==> src/rtl/mem_access_if.sv <==
// Data-bus bundle between the memory-access stage (master) and the data memory (slave):
// request/grant/read-valid handshake plus address, byte enables and data.
interface mem_access_if;
    logic        req;
    logic        we;
    logic [31:0] addr;
    logic [3:0]  be;
    logic [31:0] wdata;
    logic        gnt;
    logic        rvalid;
    logic [31:0] rdata;

    modport master (
        output req, we, addr, be, wdata,
        input  gnt, rvalid, rdata
    );

    modport slave (
        input  req, we, addr, be, wdata,
        output gnt, rvalid, rdata
    );
endinterface

==> src/rtl/mem_access.sv <==
// Memory-access pipeline stage: runs loads/stores on the data bus, formats load data and
// registers the write-back payload. Optional bus-wait timeout enabled by `define MEM_TIMEOUT_EN.
module mem_access #(
    parameter int unsigned TIMEOUT_CYCLES = 255
) (
    input  logic              clk_i,
    input  logic              rst_i,
    input  logic [31:0]       pc_i,
    input  logic [31:0]       addr_i,
    input  logic [31:0]       store_data_i,
    input  logic [1:0]        size_i,
    input  logic              unsigned_i,
    input  logic              MemRead_i,
    input  logic              MemWrite_i,
    input  logic              MemtoReg_i,
    input  logic              RegWrite_i,
    input  logic [4:0]        rd_i,
    mem_access_if.master      dbus,
    output logic              stall_o,
    output logic [31:0]       pc_o,
    output logic [31:0]       w_data_o,
    output logic              RegWrite_o,
    output logic [4:0]        rd_o,
    output logic              misalign_o,
    output logic              bus_err_o
);

    typedef enum logic [1:0] {
        S_IDLE = 2'd0,
        S_REQ  = 2'd1,
        S_WAIT = 2'd2
    } state_t;

    state_t      r_state;
    logic        r_misalign;
    logic        r_bus_err;

    logic        w_is_mem;
    logic        w_misalign;
    logic        w_mem_ok;
    logic        w_req;
    logic        w_grant;
    logic        w_done;
    logic        w_timeout;
    logic [31:0] w_lane_data;
    logic [31:0] w_load;
    logic [31:0] w_wb_data;
    logic        w_wb_we;

    assign w_is_mem   = MemRead_i | MemWrite_i;
    assign w_misalign = w_is_mem &
                        (((size_i == 2'b01) & addr_i[0]) | (size_i[1] & (addr_i[1:0] != 2'b00)));
    assign w_mem_ok   = w_is_mem & ~w_misalign;

    // Request and stall are gated by reset so they fall the moment reset is asserted.
    assign w_req   = ~rst_i & (((r_state == S_IDLE) & w_mem_ok) | (r_state == S_REQ));
    assign w_grant = w_req & dbus.gnt;
    assign w_done  = (w_grant & MemWrite_i) | ((r_state == S_WAIT) & dbus.rvalid);
    assign stall_o = ~rst_i & (((r_state == S_IDLE) & w_mem_ok) | (r_state != S_IDLE))
                     & ~w_done & ~w_timeout;

    assign dbus.req   = w_req;
    assign dbus.we    = MemWrite_i;
    assign dbus.addr  = {addr_i[31:2], 2'b00};

    always_comb begin
        dbus.be    = 4'b1111;
        dbus.wdata = store_data_i;
        case (size_i)
            2'b00: begin
                dbus.be    = 4'(4'b0001 << addr_i[1:0]);
                dbus.wdata = {4{store_data_i[7:0]}};
            end
            2'b01: begin
                dbus.be    = 4'(4'b0011 << addr_i[1:0]);
                dbus.wdata = {2{store_data_i[15:0]}};
            end
            default: ;
        endcase
    end

    // Shift the addressed lane down to bit 0, then extend to the access size.
    assign w_lane_data = dbus.rdata >> {addr_i[1:0], 3'b000};

    always_comb begin
        w_load = w_lane_data;
        case (size_i)
            2'b00: w_load = unsigned_i ? {24'h0, w_lane_data[7:0]}
                                       : {{24{w_lane_data[7]}}, w_lane_data[7:0]};
            2'b01: w_load = unsigned_i ? {16'h0, w_lane_data[15:0]}
                                       : {{16{w_lane_data[15]}}, w_lane_data[15:0]};
            default: ;
        endcase
    end

    assign w_wb_we   = RegWrite_i & ~MemWrite_i;
    assign w_wb_data = (MemtoReg_i & ~MemWrite_i) ? w_load : addr_i;

`ifdef MEM_TIMEOUT_EN
    localparam logic [7:0] TO_LAST = 8'(TIMEOUT_CYCLES - 1);
    logic [7:0] r_cnt;
    logic       w_enter;

    // Counter restarts whenever the FSM moves into REQ or WAIT.
    assign w_enter   = ((r_state == S_IDLE) & w_mem_ok & ~(dbus.gnt & MemWrite_i)) |
                       ((r_state == S_REQ) & dbus.gnt & ~MemWrite_i);
    assign w_timeout = ~rst_i & (r_state != S_IDLE) & (r_cnt == TO_LAST) &
                       ~w_grant & ~w_done;

    always_ff @(posedge clk_i or posedge rst_i) begin
        if (rst_i) begin
            r_cnt <= 8'd0;
        end else if (w_enter) begin
            r_cnt <= 8'd0;
        end else if (r_state != S_IDLE) begin
            r_cnt <= r_cnt + 8'd1;
        end
    end
`else
    assign w_timeout = 1'b0;
`endif

    always_ff @(posedge clk_i or posedge rst_i) begin
        if (rst_i) begin
            r_state    <= S_IDLE;
            pc_o       <= 32'd0;
            w_data_o   <= 32'd0;
            RegWrite_o <= 1'b0;
            rd_o       <= 5'd0;
            r_misalign <= 1'b0;
            r_bus_err  <= 1'b0;
        end else begin
            r_misalign <= 1'b0;
            r_bus_err  <= 1'b0;
            if (w_timeout) begin
                r_state    <= S_IDLE;
                r_bus_err  <= 1'b1;
                RegWrite_o <= 1'b0;
                rd_o       <= 5'd0;
            end else if (w_done) begin
                r_state    <= S_IDLE;
                pc_o       <= pc_i;
                w_data_o   <= w_wb_data;
                RegWrite_o <= w_wb_we;
                rd_o       <= rd_i;
            end else if (stall_o) begin
                // Bubble toward MEM/WB while the transaction is outstanding.
                RegWrite_o <= 1'b0;
                rd_o       <= 5'd0;
                case (r_state)
                    S_IDLE:  r_state <= w_grant ? S_WAIT : S_REQ;
                    S_REQ:   r_state <= w_grant ? S_WAIT : S_REQ;
                    S_WAIT:  r_state <= S_WAIT;
                    default: r_state <= S_IDLE;
                endcase
            end else if (w_misalign) begin
                r_misalign <= 1'b1;
                pc_o       <= pc_i;
                w_data_o   <= addr_i;
                RegWrite_o <= 1'b0;
                rd_o       <= 5'd0;
            end else begin
                r_state    <= S_IDLE;
                pc_o       <= pc_i;
                w_data_o   <= addr_i;
                RegWrite_o <= RegWrite_i;
                rd_o       <= rd_i;
            end
        end
    end

    assign misalign_o = r_misalign;
    assign bus_err_o  = r_bus_err;

endmodule

==> src/flat_wrapper.sv <==
// flat-port wrapper written by rule: the top's interface ports become plain ports
module mem_access_flat 
#(
    parameter int unsigned TIMEOUT_CYCLES = 255
)
  (clk_i, rst_i, pc_i, addr_i, store_data_i, size_i, unsigned_i, MemRead_i, MemWrite_i, MemtoReg_i, RegWrite_i, rd_i, stall_o, pc_o, w_data_o, RegWrite_o, rd_o, misalign_o, bus_err_o, dbus_req, dbus_we, dbus_addr, dbus_be, dbus_wdata, dbus_gnt, dbus_rvalid, dbus_rdata);
  mem_access_if dbus_i ();
  input  logic clk_i;
  input  logic rst_i;
  input  logic [31:0] pc_i;
  input  logic [31:0] addr_i;
  input  logic [31:0] store_data_i;
  input  logic [1:0] size_i;
  input  logic unsigned_i;
  input  logic MemRead_i;
  input  logic MemWrite_i;
  input  logic MemtoReg_i;
  input  logic RegWrite_i;
  input  logic [4:0] rd_i;
  output logic stall_o;
  output logic [31:0] pc_o;
  output logic [31:0] w_data_o;
  output logic RegWrite_o;
  output logic [4:0] rd_o;
  output logic misalign_o;
  output logic bus_err_o;
  output wire logic [$bits(dbus_i.req)-1:0] dbus_req;
  output wire logic [$bits(dbus_i.we)-1:0] dbus_we;
  output wire logic [$bits(dbus_i.addr)-1:0] dbus_addr;
  output wire logic [$bits(dbus_i.be)-1:0] dbus_be;
  output wire logic [$bits(dbus_i.wdata)-1:0] dbus_wdata;
  input wire logic [$bits(dbus_i.gnt)-1:0] dbus_gnt;
  input wire logic [$bits(dbus_i.rvalid)-1:0] dbus_rvalid;
  input wire logic [$bits(dbus_i.rdata)-1:0] dbus_rdata;
  assign dbus_req = dbus_i.req;
  assign dbus_we = dbus_i.we;
  assign dbus_addr = dbus_i.addr;
  assign dbus_be = dbus_i.be;
  assign dbus_wdata = dbus_i.wdata;
  assign dbus_i.gnt = dbus_gnt;
  assign dbus_i.rvalid = dbus_rvalid;
  assign dbus_i.rdata = dbus_rdata;
  mem_access #(.TIMEOUT_CYCLES(TIMEOUT_CYCLES)) u_core (.clk_i(clk_i), .rst_i(rst_i), .pc_i(pc_i), .addr_i(addr_i), .store_data_i(store_data_i), .size_i(size_i), .unsigned_i(unsigned_i), .MemRead_i(MemRead_i), .MemWrite_i(MemWrite_i), .MemtoReg_i(MemtoReg_i), .RegWrite_i(RegWrite_i), .rd_i(rd_i), .dbus(dbus_i), .stall_o(stall_o), .pc_o(pc_o), .w_data_o(w_data_o), .RegWrite_o(RegWrite_o), .rd_o(rd_o), .misalign_o(misalign_o), .bus_err_o(bus_err_o));
endmodule
==> config.mk <==
export PLATFORM = ihp-sg13g2
export DESIGN_NAME = mem_access_flat
export DESIGN_NICKNAME = d
export VERILOG_FILES = /design/src/rtl/mem_access_if.sv /design/src/rtl/mem_access.sv /design/src/flat_wrapper.sv
export SDC_FILE = /design/constraint.sdc
export NUM_CORES = 1
export LEC_CHECK = 0
export BUFFER_PORTS_ARGS = -buffer_cell sg13g2_buf_2
export CAP_MARGIN = 20
export CORE_MARGIN = 22
export CORE_UTILIZATION = 50
export CTS_CLUSTER_SIZE = 4
export DETAILED_ROUTE_END_ITERATION = 10
export PLACE_DENSITY = 0.88
export SLEW_MARGIN = 15
export SYNTH_ARGS = -nofsm -noshare
export SYNTH_HDL_FRONTEND = slang
export SYNTH_SLANG_ARGS = --single-unit
==> constraint.sdc <==
create_clock -name clk_i -period 5.2 [get_ports clk_i]
set_input_delay 0.52 -clock clk_i [delete_from_list [all_inputs] [get_ports clk_i]]
set_output_delay 0.52 -clock clk_i [all_outputs]
set_load 0.03 [all_outputs]
=== Word level (Yosys, flattened, before mapping) ===
Index checks and enable logic that the tools add are counted.

* Muxes and demuxes: 24
* Reduce and logical (&&, ||, !) cells: 5
* Equal/unequal tests: 5
* Shift-type cells: 3
* Bitwise operators: 22

{| class="wikitable"
|+ Operators by type and width
! kind !! count
|-
| 32-bit two-way mux || 7
|-
| 32-bit case mux with 2 select lines || 2
|-
| 32-bit by 5-bit >> shifter with 32-bit output || 1
|-
| 5-bit two-way mux || 3
|-
| 1-bit AND || 13
|-
| 2-bit two-way mux || 4
|-
| 4-bit case mux with 2 select lines || 1
|-
| 1-bit two-way mux || 6
|-
| 1-bit OR || 5
|-
| 2-bit by 1-bit == test with 1-bit output (second input constant) || 2
|-
| 2-bit zero test || 2
|-
| 1-bit NOT || 4
|-
| 2-bit case mux with 2 select lines || 1
|-
| 2-bit nonzero test || 2
|-
| 1-bit by 2-bit left shift with 4-bit output (first input constant) || 1
|-
| 2-bit by 2-bit left shift with 4-bit output (first input constant) || 1
|-
| 3-bit != test (second input constant) || 1
|-
| 2-bit == test (second input constant) || 1
|-
| 2-bit by 1-bit != test with 1-bit output (second input constant) || 1
|-
| 2-bit OR reduction || 1
|}

* Input port bits: 144
* Logic and storage cells: 65
* Output and inout port bits: 143
* Register bits: 73

=== Logic depth before layout (Yosys ltp) ===
Gate-level depths: netlist (run 1).

* Depth in word-level cells: 16
* Depth in mapped cells: 9
* Mapped depth without buffers: 6

=== Worst setup path before layout (run 1) ===
Ideal clock, no wire load.

* Path type: in2out
* Start point: input rst_i
* End point: output stall_o
* Setup slack: 2.348 ns
* Path buffers: 3
* Data arrival time: 2.332 ns
* Stages: 7
* Required time: 4.680 ns
* Cells stage by stage: buf_1 -> inv_1 -> nand3_1 -> a21o_1 -> buf_4 -> inv_8 -> buf_8

* Longest elaborated chain between the ends: 7
* Elaborated cells on any way between the ends: 8
* Those cells by class: bitwise: 8

{| class="wikitable"
|+ Ends and longest elaborated chain
! what !! RTL line !! RTL
|-
| from (decl) || flat_wrapper.sv:9 || <nowiki>input logic rst_i;</nowiki>
|-
| 1-bit NOT (*) || mem_access.sv:56, mem_access.sv:59 ||
|-
| 1-bit AND || mem_access.sv:56 || <nowiki>assign w_req = ~rst_i & (((r_state == S_IDLE) & w_mem_ok) | (r_state == S_REQ));</nowiki>
|-
| 1-bit AND || mem_access.sv:57 || <nowiki>assign w_grant = w_req & dbus.gnt;</nowiki>
|-
| 1-bit AND || mem_access.sv:58 || <nowiki>assign w_done = (w_grant & MemWrite_i) | ((r_state == S_WAIT) & dbus.rvalid);</nowiki>
|-
| 1-bit OR || mem_access.sv:58 ||
|-
| 1-bit NOT || mem_access.sv:60 || <nowiki>& ~w_done & ~w_timeout;</nowiki>
|-
| 1-bit AND (*) || mem_access.sv:60 ||
|-
| to (decl) || flat_wrapper.sv:20 || <nowiki>output logic stall_o;</nowiki>
|}

Mark *: on every way between the ends. The rest lies on a longest branch, timed or not.

=== Worst setup path after layout (run 1) ===
* Start point: input addr_i[0]
* End point: register u_core.pc_o[1]

* Longest elaborated chain between the ends: 15
* Elaborated cells on any way between the ends: 19
* Those cells by class: eq/ne: 1; mux: 1; bitwise: 16; reduce/logical: 1

{| class="wikitable"
|+ Ends and longest elaborated chain
! what !! RTL line !! RTL
|-
| from (decl) || flat_wrapper.sv:11 || <nowiki>input logic [31:0] addr_i;</nowiki>
|-
| 2-bit nonzero test || mem_access.sv:52 || <nowiki>(((size_i == 2'b01) & addr_i[0]) | (size_i[1] & (addr_i[1:0] != 2'b00)));</nowiki>
|-
| 1-bit AND || mem_access.sv:52 ||
|-
| 1-bit OR (*) || mem_access.sv:52 ||
|-
| 1-bit AND (*) || mem_access.sv:51 || <nowiki>assign w_misalign = w_is_mem &</nowiki>
|-
| 1-bit NOT (*) || mem_access.sv:53 || <nowiki>assign w_mem_ok = w_is_mem & ~w_misalign;</nowiki>
|-
| 1-bit AND (*) || mem_access.sv:53 ||
|-
| 1-bit AND (*) || mem_access.sv:56, mem_access.sv:59 ||
|-
| 1-bit OR || mem_access.sv:56 ||
|-
| 1-bit AND || mem_access.sv:56 ||
|-
| 1-bit AND || mem_access.sv:57 ||
|-
| 1-bit AND || mem_access.sv:58 ||
|-
| 1-bit OR || mem_access.sv:58 ||
|-
| 1-bit NOT || mem_access.sv:60 ||
|-
| 1-bit AND || mem_access.sv:60 ||
|-
| 2-bit by 1-bit != test with 1-bit output (no line) || -- ||
|-
| to (signal assigned) || mem_access.sv:142 || <nowiki>pc_o <= pc_i;</nowiki>
|-
| to (signal assigned) || mem_access.sv:158 || <nowiki>pc_o <= pc_i;</nowiki>
|-
| to (signal assigned) || mem_access.sv:164 || <nowiki>pc_o <= pc_i;</nowiki>
|-
| to (decl) || mem_access.sv:20 || <nowiki>output logic [31:0] pc_o,</nowiki>
|}

Marks and branches as above.
A chain may end at the register's enable or synchronous reset.

==> out/metrics.cfg, run 1 <==
[power]
p_seq_share_pct = 52.2
p_clk_share_pct = 23.3
p_leak_uw = 0.401
power.internal_uw = 1240
swShare_pct = 25.8
p_per_area_mw_per_mm2 = 157
vdd_drop_max_mv = 3.63
p_comb_share_pct = 24.5
power.switching_uw = 431

[cts]
cts_resized = 0
cts_tree = done
cts_root_buffer = buf_4
cts-buffers-inserted = 17
post-cts-setup-buffers = 0
cts.sinks = 73
clock_path_buffers = 2
cts_hold_repair.buffers = 0
clock_latency_ns = 0.33
path_clk_slew_ns = 0.03
h-tree-depth = 4

[hold_path]
worstHoldPathType = reg -> reg
hold_path.startpoint = u_core.w_data_o[6]$_DFFE_PP0P_
whs_path_depth = 2

[worst_setup_path]
critPathLaunch = addr_i[0]
crit_top_cell = buf_1
critical_path_class = in -> reg
critPathLaunchType = input port
required_ns = 5.41
cp_cell_sequence = buf_2 > o21ai_1 > nand3_1 > a21o_1 > inv_8 > buf_1 > buf_1 > buf_1 > buf_1 > mux2_1
endpoint_kind = flop
worstPathMaxFanout = 8
critPathMaxStageDelay_ns = 0.27
crit_slowest_cell = a21o_1
reg2reg_from = u_core.r_state[0]$_DFFE_PP0P_
reg2reg_depth = 9
arrival_ns = 2.25

[timing]
setup_viol = 0
finalMaxSlewViolations = 0
min_period_ns = 2.04
grt_setup_unrepaired = no
max_freq_mhz = 491
final.setup.tns_ns = 0
relSlewSlack_pct = 88.5
worst_pin_slew_ns = 0.289
hold_viol = 0
fin_crit_sh_pct = 39.2
finalClockSkew_ns = 0.00294
drv_fanout = 1

[floorplanning]
chipWidth_um = 171
nWellTaps = 0
core-area_mm2 = 0.0157
fp-row-count = 33
ios = 287
initial_core_util_pct = 51.0
die_y_um = 171
dieArea_mm2 = 0.0292

[placed_design]
port_buffers = 283
dp_hpwl_mm = 22.2
post-place-cells = 753
place.gp.congestion = 0.645
placed_area_mm2 = 0.0102

[yosys]
ys_seq_area_share_pct = 44.5
synthCells = 494
synth_top_area_cell = dfrbpq_1
syn_avg_cell_area_um2 = 16.3
netlist.area_leader.share_pct = 44.5
synth_area_leaders = dfrbpq_1 44%, mux2_1 15%, o21ai_1 7.6%
ys_ff_latch = 73
ys_types = 30
ys.warnings.count = 1
syn_area_mm2 = 0.00804

[grt]
grt_pass1_wl_mm = 35.9
overflow = 0
grt_pass1_vias = 4564
grt_max_degree = 17
antenna_found_initial = 0
grt_use_total_pct = 11.5

[final_layout]
n_antenna_cell = 0
fin_nets = 916
final_cell_area_mm2 = 0.0106
fin_cells = 777
final_layout_size_suffix_gt1_share_pct = 39.4
nFillCells = 772
layout-area-overhead-vs-synth_pct = 32.4

[routing]
vias = 4621
wl_per_cell_um = 32.9
drc_errors = 0
drtIter0Drc = 277
dr.pass1.iters = 5
wirelength_mm = 25.6
vias_per_cell = 5.95
postRouteAntennaNets = 0

[flow_run]
max_cap_violations = 0

[status]
violations = max-fanout violations
status = complete, but fails checks

==> registers in the layout, summed over array words and instances (netlist names) <==
register	flops
u_core.pc_o	32
u_core.w_data_o	32
u_core.rd_o	5
u_core.r_state	2
u_core.RegWrite_o	1
u_core.misalign_o	1
==> per-layer routing <==
layer	part of all wire, %	up-vias	wire [um]	GRT usage [%]
Metal1	-	2272	-	-
Metal5	0	-	0	0
Metal2	48	2143	12300	27.7
Metal4	4.7	0	1200	0.550
Metal3	47	206	12100	18.6
==> power by group through the flow <==
stage / Combinational [uW] / Clock (uW) / Sequential, uW
after global placement: 397 / 0 / 877
after floorplan: 187 / 0 / 949
after CTS: 410 / 397 / 873
after global routing: 434 / 418 / 878
after detailed placement: 408 / 0 / 879
final: 410 / 390 / 873
==> per-stage QoR <==
stage | power, uW | hold slack [ns] | utilization, % | worst slack, ns
floorplan | 1140 | 0.309 | - | 2.35
CTS | 1680 | 0.285 | 67.6 | 3.18
finish | 1670 | 0.282 | 67.6 | 3.16
detailed placement | 1290 | 0.276 | 64.9 | 2.81
global route | 1730 | 0.295 | 67.6 | 3.09
global placement | 1270 | 0.272 | 64.9 | 2.94
==> synth_stat cells <==
master	n
dfrbpq_1	73
o21ai_1	67
mux2_1	66
a21oi_1	59
buf_1	49
nand2_1	36
and2_1	26
nor2b_1	24
nor2_1	23
buf_2	14
a22oi_1	9
buf_8	9
nand3_1	7
buf_4	6
inv_1	6
or2_1	3
nand2b_1	2
nand3b_1	2
nor2_2	2
a21o_1	1
a21oi_2	1
a221oi_1	1
and3_1	1
inv_8	1
mux4_1	1
nor2b_2	1
nor3_2	1
nor4_1	1
or3_1	1
tielo	1
==> kinds of logic (layout without fill, tap and decap cells) <==
group | Yosys count | in the layout | share of synthesized area, %
flip-flops | 73 | 73 | 44.5
AO/OA/AOI/OAI | 138 | 138 | 16.0
AND/OR/NAND/NOR | 130 | 130 | 13.7
multiplexers | 67 | 67 | 15.4
buffers and inverters | 85 | 366 | 10.4
other | 1 | 3 | 0.0903
==> placed cells by master, fill, tap and decap left out, drive strengths merged <==
master / instances
mux4: 1
dfrbpq: 73
nand2b: 2
nor2b: 25
or3: 1
a22oi: 9
a21oi: 60
nand2: 36
inv: 14
o21ai: 67
nand3b: 2
a221oi: 1
nor3: 1
or2: 3
nor4: 1
a21o: 1
and3: 1
nor2: 25
buf: 352
mux2: 66
nand3: 7
and2: 26
tielo: 3
==> layout make-up <==
cell class                 instances  area (um2)  area share, %
multi-input combinational        335        3620           34.0
timing repair buffer             335        2940           27.7
sequential                        73        3580           33.6
clock buffer                      17         392           3.68
inverter                           7        50.8          0.477
tie                                3        21.8          0.205
clock inverter                     7        38.1          0.358
==> critical path, delay by kind of cell <==
kind / cells / cell delay [ns]
buf+inv: 6 / 0.93
compound gates: 2 / 0.43
mux: 1 / 0.22
simple gates: 1 / 0.14
==> worst paths after layout <==
check	end	slack, ns
max	u_core.pc_o[1]$_DFFE_PP0P_	3.16
min	u_core.w_data_o[6]$_DFFE_PP0P_	0.28
max reg2reg	u_core.pc_o[1]$_DFFE_PP0P_	3.26
min reg2reg	u_core.w_data_o[6]$_DFFE_PP0P_	0.28
max in group asynchronous	u_core.pc_o[26]$_DFFE_PP0P_	3.56
min in group asynchronous	u_core.r_state[0]$_DFFE_PP0P_	0.52
No activity file was read; power rests on OpenSTA's default activity.
==> inputs of run 2 (changes only) <==
--- a/config.mk
+++ b/config.mk
@@ -5,13 +5,14 @@
 export SDC_FILE = /design/constraint.sdc
 export NUM_CORES = 1
 export LEC_CHECK = 0
+export ABC_AREA = 1
 export BUFFER_PORTS_ARGS = -buffer_cell sg13g2_buf_2
 export CAP_MARGIN = 20
 export CORE_MARGIN = 22
-export CORE_UTILIZATION = 50
+export CORE_UTILIZATION = 43
 export CTS_CLUSTER_SIZE = 4
 export DETAILED_ROUTE_END_ITERATION = 10
-export PLACE_DENSITY = 0.88
+export PLACE_DENSITY = 0.79
 export SLEW_MARGIN = 15
 export SYNTH_ARGS = -nofsm -noshare
 export SYNTH_HDL_FRONTEND = slang
==> constraint.sdc (replaced) <==
create_clock -name clk_i -period 1.7 [get_ports clk_i]
set_input_delay 0.17 -clock clk_i [delete_from_list [all_inputs] [get_ports clk_i]]
set_output_delay 0.17 -clock clk_i [all_outputs]
set_load 0.03 [all_outputs]
==> run 2 against run 1 <==
Against the previous run: the run still ends with max-fanout violations unresolved; utilization decreased by 7.9 points; die area increased by 19%; via count increased by 15%; synthesized cell count increased by 35%; worst setup slack got worse by 3.0 ns; final cell count increased by 25%; sequential power increased to 3.6 times the previous value; critical endpoint is now u_core.w_data_o[2]$_DFFE_PP0P_; non-clock buffer count increased by 33.
==> out/metrics.cfg, run 2 <==
[worst_setup_path]
required_ns = 1.87  ; -3.54 ns
crit_top_cell = buf_1
critical_path_class = reg -> reg
critical-path-top-delay-family = buffers and inverters
worstPathMaxFanout = 8  ; unchanged
crit_slowest_cell = dfrbpq_1
path_buf_inv = 6  ; unchanged
critPathLaunchType = flop
arrival_ns = 1.72  ; -0.53 ns
endpoint_kind = flop
cp_cell_sequence = inv_1 > nand3_1 > buf_1 > buf_1 > buf_1 > buf_1 > buf_1 > nand4_1 > nand2_1
critPathMaxStageDelay_ns = 0.21  ; -0.06 ns

[floorplanning]
initial_core_util_pct = 44.0  ; -7.1 points
nWellTaps = 0  ; unchanged
die_y_um = 187  ; +9.2%
core-area_mm2 = 0.0199  ; +26%
ios = 287  ; unchanged
chipWidth_um = 187  ; +9.2%
fp-row-count = 37  ; +12%
dieArea_mm2 = 0.0348  ; +19%

[power]
p_clk_share_pct = 27.4  ; +4.1 points
p_comb_share_pct = 29.5  ; +5.0 points
vdd_drop_max_mv = 20.5  ; +460%
swShare_pct = 29.6  ; +3.8 points
power.switching_uw = 2170  ; +400%
p_seq_share_pct = 43.2  ; -9.0 points
power_uw = 7320  ; +340%
p_per_area_mw_per_mm2 = 617  ; +290%
p_leak_uw = 0.571  ; +43%
power.internal_uw = 5160  ; +320%

[yosys]
synth_flop_cell = dfrbpq_1
synth_top_area_cell = dfrbpq_1
ys.warnings.count = 1  ; unchanged
ys_seq_area_share_pct = 40.9  ; -3.6 points
synth_area_leaders = dfrbpq_1 41%, nand2_1 15%, nand4_1 8.4%
synthCells = 669  ; +35%
synth_common_cells = 180 x nand2_1, 73 x dfrbpq_1, 67 x nand4_1, 62 x buf_1, 61 x nor2_1
netlist.area_leader.share_pct = 40.9  ; -3.6 points
yosysMostFrequentCell = nand2_1
ys_types = 27  ; -10%
syn_area_mm2 = 0.00873  ; +8.7%
syn_avg_cell_area_um2 = 13.1  ; -20%
ys_ff_latch = 73  ; unchanged

[flow_run]
max_cap_violations = 0  ; unchanged

[final_layout]
nFillCells = 1135  ; +47%
fin_nets = 1111  ; +21%
layout-area-overhead-vs-synth_pct = 35.9
final_layout_size_suffix_gt1_share_pct = 33.7  ; -5.6 points
final_common_cell = buf_2
reg_top3 = u_core.pc_o (32), u_core.w_data_o (32), u_core.rd_o (5)
n_antenna_cell = 0  ; unchanged
fin_cells = 972  ; +25%
mostFrequentLayoutCells = 288 x buf_2, 180 x nand2_1, 79 x buf_1

[placed_design]
dp_hpwl_mm = 23.1  ; +4.4%
post-place-cells = 946  ; +26%
port_buffers = 283  ; unchanged
post-place-ws_ns = 0.152  ; -2.66 ns
place.gp.congestion = 0.662  ; +2.5%

[cts]
h-tree-depth = 4  ; unchanged
cts_hold_repair.buffers = 0  ; unchanged
clock_path_buffers = 2  ; unchanged
post-cts-setup-buffers = 0  ; unchanged
cts_root_buffer = buf_8
path_clk_slew_ns = 0.03  ; about the same
clock_latency_ns = 0.29  ; -0.04 ns
cts-buffers-inserted = 17  ; unchanged
cts_resized = 0  ; unchanged
cts_tree = done
cts.sinks = 73  ; unchanged

[routing]
wl_per_cell_um = 27.8  ; -16%
route.metal4.wl_um = 664  ; -45%
dr.pass1.iters = 4  ; -1
vias = 5325  ; +15%
drc_errors = 0  ; unchanged
postRouteAntennaNets = 0  ; unchanged
wl_metal2_mm = 13.1  ; +6.7%
metal3_length_mm = 13.3  ; +9.7%
drtIter0Drc = 322  ; +16%
vias_per_cell = 5.48  ; -7.9%
wirelength_mm = 27.0  ; +5.7%

[timing]
hold_viol = 0  ; unchanged
drv_fanout = 1  ; unchanged
worst_pin_slew_ns = 0.262  ; -0.0272 ns
fin_ws_ns = 0.154  ; -3.01 ns
min_period_ns = 1.55
finalMaxSlewViolations = 0  ; unchanged
max_freq_mhz = 647
final.setup.tns_ns = 0  ; unchanged
fin_crit_sh_pct = 91.0
setup_viol = 0  ; unchanged
finalClockSkew_ns = 0.00373  ; +0.000788 ns
relSlewSlack_pct = 89.6  ; +1.1 points

[grt]
overflow = 0  ; unchanged
grt_max_degree = 17  ; unchanged
grt_pass1_vias = 5503  ; +21%
antenna_found_initial = 0  ; unchanged
grt_pass1_wl_mm = 38.9  ; +8.4%
grt_use_total_pct = 10.2  ; -1.3 points

[hold_path]
worstHoldPathType = in -> reg

[status]
violations = max-fanout violations
status = complete, but fails checks

run 2: cell types whose count changed after synthesis, moves of 14 or more:
cell / before / now
a21oi_1: 59 / 20
and2_1: 26 / 1
inv_1: 6 / 41
mux2_1: 66 / 9
nand2_1: 36 / 180
nand3_1: 7 / 21
nand4_1: 0 / 67
nor2_1: 23 / 61
o21ai_1: 67 / 42
run 2: final timing paths:
| path | startpoint | to | slack, ns | cells after the start |
|---|---|---|---|---|
| max reg2reg | u_core.r_state[0]$_DFFE_PP0P_ | u_core.w_data_o[2]$_DFFE_PP0P_ | 0.15 | 9 |
| max in group asynchronous | rst_i | u_core.pc_o[28]$_DFFE_PP0P_ | 0.74 | 5 |
| min reg2reg | u_core.pc_o[13]$_DFFE_PP0P_ | u_core.pc_o[13]$_DFFE_PP0P_ | 0.30 | 2 |
| min | rd_i[4] | u_core.rd_o[4]$_DFF_PP0_ | 0.03 | 2 |
| min in group asynchronous | rst_i | u_core.w_data_o[27]$_DFFE_PP0P_ | 0.16 | 2 |
| max | u_core.r_state[0]$_DFFE_PP0P_ | u_core.w_data_o[2]$_DFFE_PP0P_ | 0.15 | 9 |
run 2: worst reg2reg max path: cells and delay by family (launching register included):
family	cells	stage delay, ns
buffers and inverters	6	0.95
DFF	1	0.21
and+or+nand+nor	3	0.28
run 2: power groups by stage:
stage	Clock (uW)	Sequential, uW	Combinational [uW]
4_1_cts	2030	3170	2170
6_report	2000	3160	2160
5_1_grt	2090	3200	2340
3_5_place_dp	0	3180	2160
2_1_floorplan	0	3600	933
3_3_place_gp	0	3170	2140
run 2: routing by layer:
metal | part of all wire (%) | global-route usage (%) | vias up
Metal3 | 49 | 17.6 | 115
Metal5 | 0 | 0 | -
Metal4 | 2.5 | 0.211 | 0
Metal2 | 48 | 23.5 | 2391
Metal1 | - | - | 2819
run 2: kinds of logic after synthesis:
| logic type | synth area share (%) |
|---|---|
| flip-flops | 40.9 |
| other | 0.0831 |
| AO/OA/AOI/OAI | 8.06 |
| AND/OR/NAND/NOR | 36.3 |
| multiplexers | 1.87 |
| buffers and inverters | 12.7 |
run 2: area by class of cell:
class | instances | area, um2 | area share (%)
sequential | 73 | 3580 | 30.1
multi-input combinational | 461 | 4040 | 34.0
inverter | 43 | 243 | 2.05
clock buffer | 17 | 749 | 6.31
clock inverter | 7 | 38.1 | 0.321
tie | 3 | 21.8 | 0.183
timing repair buffer | 368 | 3200 | 27.0
run 2: through the flow:
stage / cell area, um2 / hold slack [ns] / utilization [%]
after floorplan: 8750 / 0.260 / -
after global placement: 11100 / 0.288 / 55.7
after detailed placement: 11100 / 0.292 / 55.7
after CTS: 11900 / 0.0125 / 59.7
after global routing: 11900 / 0.00816 / 59.7
final: 11900 / 0.0307 / 59.7
